File: config.mk
export PLATFORM = ihp-sg13g2
export DESIGN_NAME = hazard_ctrl
export DESIGN_NICKNAME = d
export VERILOG_FILES = /design/src/rtl/hazard_ctrl.sv
export SDC_FILE = /design/constraint.sdc
export NUM_CORES = 1
export LEC_CHECK = 0
export BUFFER_PORTS_ARGS = -buffer_cell sg13g2_buf_2
export CAP_MARGIN = 30
export CORE_MARGIN = 25
export CORE_UTILIZATION = 42
export CTS_CLUSTER_DIAMETER = 100
export DETAILED_ROUTE_END_ITERATION = 8
export GPL_ROUTABILITY_DRIVEN = 0
export PLACE_DENSITY = 0.91
export SYNTH_ARGS = -nofsm -noshare
export SYNTH_HDL_FRONTEND = slang
export SYNTH_SLANG_ARGS = --single-unit
File: constraint.sdc
create_clock -name clk -period 2.1 [get_ports clk]
set_clock_uncertainty 0.2 [all_clocks]
set_input_delay 0.105 -clock clk [delete_from_list [all_inputs] [get_ports clk]]
set_output_delay 0.105 -clock clk [all_outputs]
set_load 0.05 [all_outputs]
File: src/rtl/hazard_ctrl.sv
// Hazard, forwarding and control-flow manager for the five-stage rv32 pipeline.
// Forwards operands into decode, stalls on load-use, flushes on taken branches/jumps.
module hazard_ctrl #(
  parameter int XLEN         = 32,
  parameter int LOAD_LAT     = 1,
  parameter int FLUSH_CYCLES = 2,
  parameter int CNT_W        = 16
) (
  input  logic             clk,
  input  logic             rst,
  input  logic [31:0]      instr_de,
  input  logic [XLEN-1:0]  data_a_de,
  input  logic [XLEN-1:0]  data_b_de,
  input  logic [31:0]      instr_exe,
  input  logic [XLEN-1:0]  alu_out_exe,
  input  logic [XLEN-1:0]  pc_exe,
  input  logic [XLEN-1:0]  exe_a,
  input  logic [XLEN-1:0]  exe_b,
  input  logic [31:0]      instr_acc,
  input  logic [XLEN-1:0]  alu_out_acc,
  input  logic [XLEN-1:0]  dmem_out_acc,
  input  logic [XLEN-1:0]  pc_4_acc,
  input  logic [31:0]      instr_wb,
  input  logic [XLEN-1:0]  data_d_wb,
  output logic [XLEN-1:0]  data_a_mgr,
  output logic [XLEN-1:0]  data_b_mgr,
  output logic             hazard_a,
  output logic             hazard_b,
  output logic             stall,
  output logic             pc_sel,
  output logic             false_path,
  output logic [CNT_W-1:0] stall_count,
  output logic [CNT_W-1:0] flush_count
);

  localparam logic [6:0] OP_LUI    = 7'b0110111;
  localparam logic [6:0] OP_AUIPC  = 7'b0010111;
  localparam logic [6:0] OP_IMM    = 7'b0010011;
  localparam logic [6:0] OP_REG    = 7'b0110011;
  localparam logic [6:0] OP_JAL    = 7'b1101111;
  localparam logic [6:0] OP_JALR   = 7'b1100111;
  localparam logic [6:0] OP_LOAD   = 7'b0000011;
  localparam logic [6:0] OP_BRANCH = 7'b1100011;

  localparam int MAXC = (LOAD_LAT > FLUSH_CYCLES) ? LOAD_LAT : FLUSH_CYCLES;
  localparam int CW   = $clog2(MAXC + 1);
  localparam logic [CW-1:0] STALL_INIT = CW'(LOAD_LAT - 1);
  localparam logic [CW-1:0] FLUSH_INIT = CW'(FLUSH_CYCLES - 1);

  typedef enum logic [1:0] {WB_NONE, WB_ALU, WB_LINK, WB_MEM} wb_e;
  typedef enum logic [1:0] {ST_RUN, ST_STALL, ST_FLUSH} state_e;

  // A single-cycle stall/flush is fully covered by the detecting cycle itself.
  localparam state_e STALL_NEXT = state_e'((LOAD_LAT > 1) ? ST_STALL : ST_RUN);
  localparam state_e FLUSH_NEXT = state_e'((FLUSH_CYCLES > 1) ? ST_FLUSH : ST_RUN);

  function automatic wb_e wb_class(input logic [6:0] op);
    case (op)
      OP_LUI, OP_AUIPC, OP_IMM, OP_REG: wb_class = WB_ALU;
      OP_JAL, OP_JALR:                  wb_class = WB_LINK;
      OP_LOAD:                          wb_class = WB_MEM;
      default:                          wb_class = WB_NONE;
    endcase
  endfunction

  function automatic logic rd_hit(input logic [4:0] rd, input wb_e cls, input logic [4:0] rs);
    rd_hit = (rd == rs) && (rd != 5'd0) && (cls != WB_NONE);
  endfunction

  state_e          state_q;
  logic [CW-1:0]   cnt_q;
  logic [CNT_W-1:0] stall_cnt_q, stall_cnt_d, flush_cnt_q, flush_cnt_d;

  wb_e             cls_exe_s, cls_acc_s, cls_wb_s;
  logic [4:0]      rs1_s, rs2_s, rd_exe_s, rd_acc_s, rd_wb_s;
  logic [XLEN-1:0] exe_src_s, acc_src_s;
  logic            exe_a_hit_s, exe_b_hit_s, acc_a_hit_s, acc_b_hit_s, wb_a_hit_s, wb_b_hit_s;
  logic            load_use_s, br_cond_s, jump_s, redirect_s;
  logic            unused_s;

  assign rs1_s     = instr_de[19:15];
  assign rs2_s     = instr_de[24:20];
  assign rd_exe_s  = instr_exe[11:7];
  assign rd_acc_s  = instr_acc[11:7];
  assign rd_wb_s   = instr_wb[11:7];
  assign cls_exe_s = wb_class(instr_exe[6:0]);
  assign cls_acc_s = wb_class(instr_acc[6:0]);
  assign cls_wb_s  = wb_class(instr_wb[6:0]);
  assign unused_s  = ^{instr_de[31:25], instr_de[14:0], instr_exe[31:15],
                       instr_acc[31:12], instr_wb[31:12]};

  // A load still in EXE has no data yet: it never forwards, it stalls instead.
  assign exe_a_hit_s = rd_hit(rd_exe_s, cls_exe_s, rs1_s) && (cls_exe_s != WB_MEM);
  assign exe_b_hit_s = rd_hit(rd_exe_s, cls_exe_s, rs2_s) && (cls_exe_s != WB_MEM);
  assign acc_a_hit_s = rd_hit(rd_acc_s, cls_acc_s, rs1_s);
  assign acc_b_hit_s = rd_hit(rd_acc_s, cls_acc_s, rs2_s);
  assign wb_a_hit_s  = rd_hit(rd_wb_s, cls_wb_s, rs1_s);
  assign wb_b_hit_s  = rd_hit(rd_wb_s, cls_wb_s, rs2_s);
  assign load_use_s  = (cls_exe_s == WB_MEM) && (rd_exe_s != 5'd0) &&
                       ((rd_exe_s == rs1_s) || (rd_exe_s == rs2_s));

  assign exe_src_s = (cls_exe_s == WB_LINK) ? (pc_exe + XLEN'(4)) : alu_out_exe;

  always_comb begin
    case (cls_acc_s)
      WB_MEM:  acc_src_s = dmem_out_acc;
      WB_LINK: acc_src_s = pc_4_acc;
      default: acc_src_s = alu_out_acc;
    endcase
  end

  always_comb begin
    data_a_mgr = data_a_de;
    hazard_a   = 1'b0;
    if (exe_a_hit_s) begin
      data_a_mgr = exe_src_s;
      hazard_a   = 1'b1;
    end else if (acc_a_hit_s) begin
      data_a_mgr = acc_src_s;
      hazard_a   = 1'b1;
    end else if (wb_a_hit_s) begin
      data_a_mgr = data_d_wb;
      hazard_a   = 1'b1;
    end else begin
      data_a_mgr = data_a_de;
      hazard_a   = 1'b0;
    end
  end

  always_comb begin
    data_b_mgr = data_b_de;
    hazard_b   = 1'b0;
    if (exe_b_hit_s) begin
      data_b_mgr = exe_src_s;
      hazard_b   = 1'b1;
    end else if (acc_b_hit_s) begin
      data_b_mgr = acc_src_s;
      hazard_b   = 1'b1;
    end else if (wb_b_hit_s) begin
      data_b_mgr = data_d_wb;
      hazard_b   = 1'b1;
    end else begin
      data_b_mgr = data_b_de;
      hazard_b   = 1'b0;
    end
  end

  always_comb begin
    case (instr_exe[14:12])
      3'b000:  br_cond_s = (exe_a == exe_b);
      3'b001:  br_cond_s = (exe_a != exe_b);
      3'b100:  br_cond_s = ($signed(exe_a) < $signed(exe_b));
      3'b101:  br_cond_s = ($signed(exe_a) >= $signed(exe_b));
      3'b110:  br_cond_s = (exe_a < exe_b);
      3'b111:  br_cond_s = (exe_a >= exe_b);
      default: br_cond_s = 1'b0;
    endcase
  end

  // The EXE slot during FLUSH belongs to a killed instruction.
  assign jump_s     = (instr_exe[6:0] == OP_JAL) || (instr_exe[6:0] == OP_JALR);
  assign redirect_s = (state_q != ST_FLUSH) &&
                      (jump_s || ((instr_exe[6:0] == OP_BRANCH) && br_cond_s));
  assign pc_sel     = redirect_s;
  assign false_path = redirect_s || (state_q == ST_FLUSH);
  assign stall      = !redirect_s &&
                      ((state_q == ST_STALL) || ((state_q == ST_RUN) && load_use_s));

  // cnt_q holds the stall/flush cycles still to come after the current one.
  always_ff @(posedge clk) begin
    if (rst) begin
      state_q <= ST_RUN;
      cnt_q   <= CW'(0);
    end else begin
      case (state_q)
        ST_RUN: begin
          if (redirect_s) begin
            state_q <= FLUSH_NEXT;
            cnt_q   <= FLUSH_INIT;
          end else if (load_use_s) begin
            state_q <= STALL_NEXT;
            cnt_q   <= STALL_INIT;
          end else begin
            state_q <= ST_RUN;
            cnt_q   <= CW'(0);
          end
        end
        ST_STALL: begin
          if (redirect_s) begin
            state_q <= FLUSH_NEXT;
            cnt_q   <= FLUSH_INIT;
          end else if (cnt_q > CW'(1)) begin
            state_q <= ST_STALL;
            cnt_q   <= cnt_q - CW'(1);
          end else begin
            state_q <= ST_RUN;
            cnt_q   <= CW'(0);
          end
        end
        ST_FLUSH: begin
          if (cnt_q > CW'(1)) begin
            state_q <= ST_FLUSH;
            cnt_q   <= cnt_q - CW'(1);
          end else begin
            state_q <= ST_RUN;
            cnt_q   <= CW'(0);
          end
        end
        default: begin
          state_q <= ST_RUN;
          cnt_q   <= CW'(0);
        end
      endcase
    end
  end

  assign stall_cnt_d = (stall && (stall_cnt_q != {CNT_W{1'b1}})) ?
                       (stall_cnt_q + CNT_W'(1)) : stall_cnt_q;
  assign flush_cnt_d = (pc_sel && (flush_cnt_q != {CNT_W{1'b1}})) ?
                       (flush_cnt_q + CNT_W'(1)) : flush_cnt_q;

  always_ff @(posedge clk) begin
    if (rst) begin
      stall_cnt_q <= CNT_W'(0);
      flush_cnt_q <= CNT_W'(0);
    end else begin
      stall_cnt_q <= stall_cnt_d;
      flush_cnt_q <= flush_cnt_d;
    end
  end

  assign stall_count = stall_cnt_q;
  assign flush_count = flush_cnt_q;

endmodule

==> flow_summary.toml, run 1 <==
[synth]
syn_inst = 1147
mean_instance_size_in_the_synthesized_netlist_um2 = 11.17
yosysTopAreaCell = "mux2_1"
syn_area_um2 = 12810
synth.yosys.seq_area_share = 0.1377
netlist-cell-type-count = 31
ys_seq_elements = 36
yosys_warnings = 1
yosys-top-cells-area = "mux2_1, dfrbpq_1, o21ai_1"
yosys.area.top_type_share = 0.1459
synth-main-ff-cell = "dfrbpq_1"

[critical_path]
critical_path_class = "input port to output port"
timing.critical_path.arrival_ns = 1.96
critical_path.reg2reg.startpoint = "stall_count[2]"
reg2regPathDepth = 12
path_max_fanout = 2
critical_path.top_delay_family = "simple AND/OR/NAND/NOR gates"
end_kind = "output port"
crit_path_frequent_cell = "nand4_1"
path_buf_inv = 3
critPathRequiredTime_ns = 1.79
worstReg2RegEnd = "stall_count[7]"
crit_path_max_incr_delay_ns = 0.19
critical_path_cell_by_cell = "buf_16, and4_1, nand4_1, buf_4, nor3_2, nand4_1, nor3_2, nand4_1, nor2_2, nand4_1, xor2_1, o21ai_1, mux2_2, buf_8"
worst_path_max_delay_cell = "nand4_1"
r2r_setup_slack_ns = 0.11
timing.critical_path.from_type = "input port"

[hold_path]
min_path_type = "flop to flop"
worst_hold_startpoint = "cnt_q[0]"
holdPathEnd = "cnt_q[1]"
min_path_cells = 2

[pwr]
power.switching_fraction = 0.2918
powerDensity_nw_per_um2 = 124.1
p_clk_frac = 0.220
pwr-share-seq = 0.382
pleak_uw = 0.7692
share_comb_of_total_power = 0.398
max-vdd-ir-drop_v = 0.003396
power.net_switching_uw = 711.3
p_int_uw = 1725

[route]
antenna_violating_nets_post_route = 0
first_iter_violations = 1031
route.detailed.drc = 0
drt-pass1-iter-count = 5
route.final.wire_length_mm = 56.22
avgRoutedWirePerCell_um = 30.81
vias_per_cell = 6.054
routed-via-count = 11050

[layout]
fill_cells = 1520
area_delta_synth_final_pct = 53.27
multi_input_area_um2 = 10470
antenna_cells_inserted = 0
nets = 2270
final-seq-area_um2 = 1778
postLayoutCellArea_um2 = 19640
drive_above_1_share = 0.3266

[grt]
grt_overflow_total = 0
grt_antenna_before_repair = 0
grt_first_pass_wirelength_mm = 78.21
grt.metal4_usage = 0.01173
grt_use_metal3 = 0.2168
busiest_layer = "Metal2"
vias_in_the_first_global_route = 10230
grtUsageTotal = 0.1367
grtUsagemetal2 = 0.3312
grt_start_max_net_pins = 9

[floorplanning]
core_area_um2 = 29560
die_w_um = 224.7
dieArea_um2 = 50470
initial_utilization = 0.4335
die_h_um = 224.7
io-pin-count = 551
standard_cell_rows = 45
tap_cells = 0

[clocking]
clock_slew_at_the_register_clock_pins_of_the_worst_setup_and_hold_paths_ns = 0.03
worst_skew_pair.late_latency_ns = 0.17
tritoncts = "done"
cts_root_buffer_type = "buf_8"
cts.htree.levels = 3
numClockSinks = 36
maximum_clock_insertion_buffer_count = 2
cts_made_buffers = 9

[sta]
achievable-frequency_mhz = 442.5
final-setup-viol-count = 22
fin_ws_ns = -0.1601
worst_hold_slack_ns = 0.08234
rsz0062_at_grt = "yes"
fin_crit_sh = 1.076
final_period_minus_worst_setup_slack_ns = 2.260
fanout_violations = 0
worst_pin_slew_ns = 0.2446
report.final.hold_viol_count = 0
maxSlewHeadroom = 0.9024
timing_max_transition_violations_final = 0

[outcome]
run_status = "complete, but fails checks"
violations = "setup timing"

[placed_design]
port_buffers = 471
placement_cell_area_um2 = 18610
hpwlAfterDp_mm = 49.16

[flow_run]
max-cap-violations = 0
[cell usage in the layout, fill, tap and decap left out, types with 5 or more instances in the layout]
cell      count
a21o_1        5
a21oi_1      26
a21oi_2      11
a221oi_1     12
a22oi_1      35
and2_1        6
and3_1        6
and4_1        7
buf_1       179
buf_2       468
buf_4        43
buf_8        24
dfrbpq_1     28
dfrbpq_2      8
inv_1        53
mux2_1       99
nand2_1     173
nand2_2      11
nand2b_1     92
nand3_1      25
nand3b_1      6
nand4_1      28
nor2_1       72
nor2_2        5
nor2b_1      43
nor3_1       28
nor3_2        8
nor4_1       10
nor4_2       10
o21ai_1     167
tiehi        36
xnor2_1      34
xor2_1       49
[per-stage QoR]
stage | util | setup slack (ns) | setup TNS [ns] | instances | total power (uW)
6_report | 0.6645 | -0.1601 | -2.336 | 1825 | 2437
5_1_grt | 0.6645 | -0.3093 | -6.518 | 1825 | 2540
4_1_cts | 0.6503 | -0.1594 | -2.065 | 1811 | 2404
3_5_place_dp | 0.6297 | -0.2752 | -7.072 | 1784 | 1839
3_3_place_gp | 0.6297 | -0.1988 | -3.361 | 1784 | 1810
2_1_floorplan | - | -0.06224 | -0.1245 | 1182 | 1388
[routing by layer]
layer   share of wire  up-vias  routed length (um)
Metal4          0.088       18                4965
Metal1              -     5301                   -
Metal5         0.0013        -                  71
Metal3           0.44      692               24710
Metal2           0.47     5038               26470
[flip-flops by register name, indices dropped and copies added (netlist names)]
name / count
state_q: 2
flush_count: 16
cnt_q: 2
stall_count: 16
[power groups by stage]
stage,sequential [uW],clock [uW],combinational [uW]
after global placement,939,0,871
after detailed placement,939,0,901
after global routing,930,577,1030
after floorplan,939,0,449
after CTS,930,546,928
final,930,536,971
[synthesized netlist by cell type, drive strengths merged, types with 35 or more instances]
cell	number
inv	49
nand2b	92
a22oi	35
a21oi	37
o21ai	167
buf	78
xor2	49
nor2b	43
mux2	103
nor3	36
nand2	184
nor2	77
dfrbpq	36
[layout make-up]
type / count / area share
Clock buffer: 12 / 0.01192
Multi-Input combinational cell: 983 / 0.5331
Clock inverter: 4 / 0.001109
Timing Repair Buffer: 705 / 0.3365
Inverter: 49 / 0.01358
Tie cell: 36 / 0.01330
Sequential cell: 36 / 0.09054
[worst min-delay path, cell delays in order (launching register included)]
cell	delay [ns]
dfrbpq_1	0.18
nand3b_1	0.05
a21oi_1	0.03
[worst max-delay path by stage]
| stage | from | to | slack [ns] | cells after the start |
|---|---|---|---|---|
| after floorplan | pc_exe[5] | data_a_mgr[29] | -0.06 | 12 |
| after global placement | pc_exe[5] | data_a_mgr[29] | -0.20 | 14 |
| after detailed placement | pc_exe[5] | data_b_mgr[27] | -0.28 | 15 |
| after CTS | pc_exe[2] | data_a_mgr[29] | -0.16 | 14 |
| after global routing | pc_exe[4] | data_b_mgr[29] | -0.31 | 14 |
| final | pc_exe[5] | data_b_mgr[29] | -0.16 | 14 |
[kinds of logic after synthesis]
kind of cell              count (synthesis)  share of synthesized area
and+or+nand+nor                         541                     0.3630
other                                     1                  0.0005665
DFF                                      36                     0.1377
AOI/OAI and AO/OA                       256                     0.1926
muxes                                   103                     0.1459
buffers and inverters                   127                    0.06628
xor gates and xnor gates                 83                    0.09403
[repair_timing]
action / 4_1_cts / 5_1_grt
setup endpoints to repair: 28 / 92
resized for setup: 39 / 53
endpoints found under the hold margin: 2 / 0
hold buffers: 1 / 0
setup buffers: 11 / 16
pin swaps: 28 / 46
No activity file was read; power rests on OpenSTA's default activity.
==> run 2: changes to the inputs <==
clock period = 2 ns   (was 2.1 ns; I/O delays follow)
==> run 2 against run 1 <==
Against the previous run:
- the flow still finishes with violations (setup timing)
- power increased by 7.3%
- wire length increased by 10%
- clock power up 6.5%
- critical path type unchanged
- first-iteration DRC count up 14%
- sequential share of layout area fell by 0.50 points
- via count is 5.8% higher
- cell count rose by 3.0%
- core utilization rose by 3.9 points
- die area stayed put
- cell area grew 5.9%
==> flow_summary.toml, run 2 (synthesis results as in run 1) <==
[outcome]
run_status = "complete, but fails checks"
violations = "setup timing"

[layout]
area_delta_synth_final_pct = 62.25
fill_cells = 1383
multi_input_area_um2 = 10600
most_common_library_cell_in_the_layout_ignoring_fill_and_taps = "buf_2"
drive_above_1_share = 0.3385
final-seq-area_um2 = 1778
nets = 2324
most-common-layout-cells = "buf_2, buf_1, nand2_1, o21ai_1, mux2_1"
antenna_cells_inserted = 0
fin_cells = 1879
postLayoutCellArea_um2 = 20790

[placed_design]
hpwlAfterDp_mm = 50.96
placement_cell_area_um2 = 18960
placed_cells = 1816
port_buffers = 471

[hold_path]
min_path_type = "flop to flop"
worst_hold_startpoint = "cnt_q[0]"
holdPathEnd = "cnt_q[1]"
min_path_cells = 2

[clocking]
clock_slew_at_the_register_clock_pins_of_the_worst_setup_and_hold_paths_ns = 0.03
numClockSinks = 36
maximum_clock_insertion_buffer_count = 2
cts.htree.levels = 3
tritoncts = "done"
cts_root_buffer_type = "buf_8"
worst_skew_pair.late_latency_ns = 0.17
cts_made_buffers = 9

[pwr]
pwr-share-seq = 0.373
power.switching_fraction = 0.2953
p_clk_frac = 0.218
max-vdd-ir-drop_v = 0.002261
share_comb_of_total_power = 0.408
total_power_uw = 2616
power.net_switching_uw = 772.4
pleak_uw = 0.7329
powerDensity_nw_per_um2 = 125.8
p_int_uw = 1843

[sta]
fin_ws_ns = -0.2239
timing_max_transition_violations_final = 0
maxSlewHeadroom = 0.8645
worst_pin_slew_ns = 0.3399
achievable-frequency_mhz = 449.7
worst_hold_slack_ns = 0.1043
final-setup-viol-count = 48
fanout_violations = 0
final_period_minus_worst_setup_slack_ns = 2.224
fin_crit_sh = 1.112
report.final.hold_viol_count = 0
rsz0062_at_grt = "yes"

[critical_path]
critPathRequiredTime_ns = 1.70
timing.critical_path.arrival_ns = 1.92
reg2regPathDepth = 12
timing.critical_path.from_type = "input port"
end_kind = "output port"
worstReg2RegEnd = "flush_count[5]"
critical_path.reg2reg.startpoint = "flush_count[0]"
setup.worst_path.start = "pc_exe[5]"
path_max_fanout = 3
r2r_setup_slack_ns = -0.11
critical_path_class = "input port to output port"

[grt]
grt_first_pass_wirelength_mm = 83.11
grt_antenna_before_repair = 0
grtUsageTotal = 0.1468
vias_in_the_first_global_route = 10800
grt_start_max_net_pins = 9
grt_overflow_total = 0

[floorplanning]
dieArea_um2 = 50470
core_area_um2 = 29560
tap_cells = 0
standard_cell_rows = 45
die_w_um = 224.7
initial_utilization = 0.4335
die_h_um = 224.7
io-pin-count = 551

[route]
drt-pass1-iter-count = 5
route.final.wire_length_mm = 61.84
antenna_violating_nets_post_route = 0
avgRoutedWirePerCell_um = 32.91
vias_per_cell = 6.221
first_iter_violations = 1180
routed-via-count = 11690
route.detailed.drc = 0

[flow_run]
max-cap-violations = 0
run 2: cell count changes in the layout (fill, tap and decap cells not counted), sizes merged:
| cell | previous run | this run |
|---|---|---|
| buf | 716 | 770 |
run 2: power by group through the flow:
stage	clock network, uW	logic (uW)	registers [uW]
2_1_floorplan	0	474	986
3_3_place_gp	0	924	985
3_5_place_dp	0	958	985
4_1_cts	574	998	977
5_1_grt	605	1130	976
6_report	571	1070	977
run 2: timing repair:
action	CTS	global route
setup endpoints to repair	53	102
resized for setup	74	84
setup buffers	24	30
hold buffers	1	0
pin swaps	32	79
endpoints found under the hold margin	2	0
run 2: critical path: stages:
cell and delay (ns):
buf_16 0.05, and4_1 0.17, nand4_1 0.13, buf_2 0.12, nor3_2 0.09, buf_1 0.09
buf_2 0.08, and3_1 0.12, and3_2 0.17, and2_2 0.13, nand4_1 0.13, xor2_1 0.14
a21oi_2 0.11, nand2_2 0.06, o21ai_1 0.05, buf_4 0.16
run 2: per-layer routing:
layer / share of wire / global-route usage / vias up / wire [um]
Metal1: - / - / 5407 / -
Metal4: 0.14 / 0.03314 / 29 / 8405
Metal3: 0.40 / 0.2177 / 924 / 24900
Metal2: 0.46 / 0.3526 / 5329 / 28180
Metal5: 0.0058 / 0.001704 / - / 356
run 2: layout make-up:
cell class              count  area share
tie cells                  36     0.01257
clock inverters             4    0.001047
multi-input cells         983      0.5097
flip-flops and latches     36     0.08553
repair buffers            759      0.3667
clock buffers              12     0.01126
inverters                  49     0.01318
run 2: worst max-delay path by stage:
stage | end
final | data_b_mgr[31]
after global routing | data_b_mgr[26]
after CTS | data_a_mgr[29]
after detailed placement | flush_count[3]
after global placement | data_a_mgr[29]
after floorplan | data_a_mgr[29]
run 2: per-stage QoR:
| step | util | setup WS, ns | setup TNS, ns |
|---|---|---|---|
| 2_1_floorplan | - | -0.1510 | -1.723 |
| 3_3_place_gp | 0.6411 | -0.1911 | -5.808 |
| 3_5_place_dp | 0.6414 | -0.2421 | -9.151 |
| 4_1_cts | 0.6761 | -0.1766 | -2.783 |
| 5_1_grt | 0.7034 | -0.3137 | -10.75 |
| 6_report | 0.7034 | -0.2239 | -5.360 |
==> run 3: changes to the inputs <==
ABC_AREA = 1   (was unset)
CORE_MARGIN = unset   (was 25)
CORE_UTILIZATION = 41   (was 42)
PLACE_DENSITY = 0.92   (was 0.91)
==> run 3 against run 2 <==
Against the previous run:
- combinational power shrank 4%
- critical path depth increased by 3
- the flow still finishes with violations (setup timing)
- clock power hardly changed
- non-clock buffer count rose by 30
- critical path type unchanged
- first-iteration DRC count rose by 13%
- die area fell by 17%
- largest power group unchanged
- sequential power barely moved
- sequential cell count is the same
- setup slack lost 0.51 ns
- cell area is 2.5% lower
- fmax down 19%
- register-to-register slack lost 0.21 ns
==> flow_summary.toml, run 3 <==
[layout]
final-seq-area_um2 = 1774
nets = 2387
fill_cells = 1312
drive_above_1_share = 0.3785
antenna_cells_inserted = 0
most_common_library_cell_in_the_layout_ignoring_fill_and_taps = "buf_2"
area_delta_synth_final_pct = 72.20
most-common-layout-cells = "buf_2, buf_1, nand2_1, inv_1, nand3_1"
multi_input_area_um2 = 9576
finish.utilization = 0.7211

[hold_path]
worst_hold_startpoint = "cnt_q[0]"
holdPathEnd = "cnt_q[1]"
min_path_cells = 2
min_path_type = "flop to flop"

[sta]
final-setup-viol-count = 74
fin_ws_ns = -0.7379
rsz0062_at_grt = "yes"
final_period_minus_worst_setup_slack_ns = 2.738
worst_pin_slew_ns = 0.3415
achievable-frequency_mhz = 365.2
fin_crit_sh = 1.369
maxSlewHeadroom = 0.8638
report.final.hold_viol_count = 0
fanout_violations = 0
timing_max_transition_violations_final = 0
final.setup.tns_ns = -30.05
worst_hold_slack_ns = 0.09692

[grt]
grtUsageTotal = 0.1740
vias_in_the_first_global_route = 10760
grt_start_max_net_pins = 9
grt_first_pass_wirelength_mm = 81.91
grt_antenna_before_repair = 0
grt_overflow_total = 0

[critical_path]
crit_path_max_incr_delay_ns = 0.19
critical_path.reg2reg.startpoint = "stall_count[2]"
critical_path_class = "input port to output port"
critPathRequiredTime_ns = 1.70
end_kind = "output port"
timing.critical_path.arrival_ns = 2.44
timing.critical_path.from_type = "input port"
crit_path_frequent_cell = "nor3_2"
critical_path_cell_by_cell = "buf_16, nand3_1, nor3_2, nand4_1, buf_2, nor3_2, nand4_1, nor3_2, nand4_1, buf_2, nor3_2, nand4_1, nor3_2, buf_2, nand3b_1, nand3_1, nand3_1, o21ai_1, buf_4"
reg2regPathDepth = 19
path_max_fanout = 4
worstReg2RegEnd = "stall_count[2]"
r2r_setup_slack_ns = -0.32
worst_path_max_delay_cell = "nand4_1"

[synth]
synth-main-ff-cell = "dfrbpq_1"
yosys-top-cells-area = "dfrbpq_1, nand2_1, nand3_1"
syn_inst = 1166
yosys.area.top_type_share = 0.1499
syn_area_um2 = 11770
synth_most_common_cell = "nand2_1"
synth.yosys.seq_area_share = 0.1499
synthTopCellsByCount = "nand2_1, inv_1, nand3_1, a21oi_1, o21ai_1"
mean_instance_size_in_the_synthesized_netlist_um2 = 10.09
netlist-cell-type-count = 28
yosysTopAreaCell = "dfrbpq_1"
yosys_warnings = 1
ys_seq_elements = 36

[pwr]
p_clk_frac = 0.221
p_int_uw = 1820
pwr-share-seq = 0.379
power.net_switching_uw = 757.9
powerDensity_nw_per_um2 = 127.3
max-vdd-ir-drop_v = 0.003412
power.switching_fraction = 0.2939
share_comb_of_total_power = 0.400
pleak_uw = 0.6691

[floorplanning]
die_h_um = 204.4
core_area_um2 = 28100
die_w_um = 204.4
tap_cells = 0
standard_cell_rows = 44
initial_utilization = 0.4188
io-pin-count = 551
dieArea_um2 = 41790

[clocking]
cts.htree.levels = 3
clock_slew_at_the_register_clock_pins_of_the_worst_setup_and_hold_paths_ns = 0.03
worst_skew_pair.late_latency_ns = 0.18
tritoncts = "done"
cts_made_buffers = 9
numClockSinks = 36
maximum_clock_insertion_buffer_count = 2
cts_root_buffer_type = "buf_8"

[outcome]
run_status = "complete, but fails checks"
violations = "setup timing"

[route]
route.final.wire_length_mm = 60.10
first_iter_violations = 1332
avgRoutedWirePerCell_um = 30.94
vias_per_cell = 6.335
routed-via-count = 12300
antenna_violating_nets_post_route = 0
drt-pass1-iter-count = 5
route.detailed.drc = 0

[placed_design]
hpwlAfterDp_mm = 48.27
place_worst_setup_slack_ns = -0.6421
port_buffers = 471

[flow_run]
max-cap-violations = 0
run 3: cell type report:
class | count | share of cell area
multi-input cells | 950 | 0.4726
tie cells | 36 | 0.01289
repair buffers | 789 | 0.3811
inverters | 115 | 0.03331
clock buffers | 12 | 0.01155
flip-flops and latches | 36 | 0.08756
clock inverters | 4 | 0.001074
run 3: logic make-up (layout without fill, tap and decap cells):
logic type	Yosys count	count (layout)	synth area share
AOI/OAI and AO/OA	246	246	0.2141
xor gates and xnor gates	52	52	0.06414
buffers and inverters	179	920	0.09390
DFF	36	36	0.1499
muxes	12	12	0.01850
other	1	36	0.0006168
and+or+nand+nor	640	640	0.4589
run 3: layer usage:
layer | track usage | share of wire | wire length, um
Metal2 | 0.4411 | 0.45 | 26910
Metal3 | 0.2437 | 0.39 | 23550
Metal4 | 0.03378 | 0.15 | 9149
Metal5 | 0.003102 | 0.0081 | 489
run 3: repair_timing:
action,CTS,global route
setup endpoints to repair,67,103
pin swaps,30,53
endpoints found under the hold margin,4,0
gates cloned,0,0
resized for setup,129,118
setup buffers,33,44
hold buffers,1,0
run 3: stage by stage:
stage | power, uW | instances | cell area, um2
floorplan | 1427 | 1201 | 12290
global placement | 1870 | 1860 | 18040
detailed placement | 1897 | 1860 | 18040
CTS | 2511 | 1909 | 19400
global route | 2670 | 1942 | 20270
finish | 2579 | 1942 | 20270
run 3: worst max path at each step:
| stage | start | end | slack, ns | cells after the start |
|---|---|---|---|---|
| floorplan | pc_exe[4] | data_b_mgr[28] | -0.70 | 13 |
| global placement | pc_exe[4] | data_a_mgr[30] | -0.55 | 17 |
| detailed placement | pc_exe[4] | data_a_mgr[30] | -0.64 | 17 |
| CTS | pc_exe[4] | data_a_mgr[30] | -0.54 | 17 |
| global route | pc_exe[4] | data_a_mgr[30] | -0.86 | 19 |
| finish | pc_exe[4] | data_a_mgr[30] | -0.74 | 19 |
run 3: worst max-delay path, delay by kind of cell:
family / cells / cell delay (ns)
AND/OR/NAND/NOR: 13 / 1.67
buffers and inverters: 5 / 0.58
AO/OA/AOI/OAI: 1 / 0.08
run 3: power groups by stage:
| stage | Clock, uW | Combinational, uW | Sequential [uW] |
|---|---|---|---|
| 6_report | 571 | 1030 | 976 |
| 5_1_grt | 600 | 1090 | 976 |
| 4_1_cts | 568 | 967 | 976 |
| 3_5_place_dp | 0 | 912 | 985 |
| 3_3_place_gp | 0 | 885 | 985 |
| 2_1_floorplan | 0 | 441 | 986 |
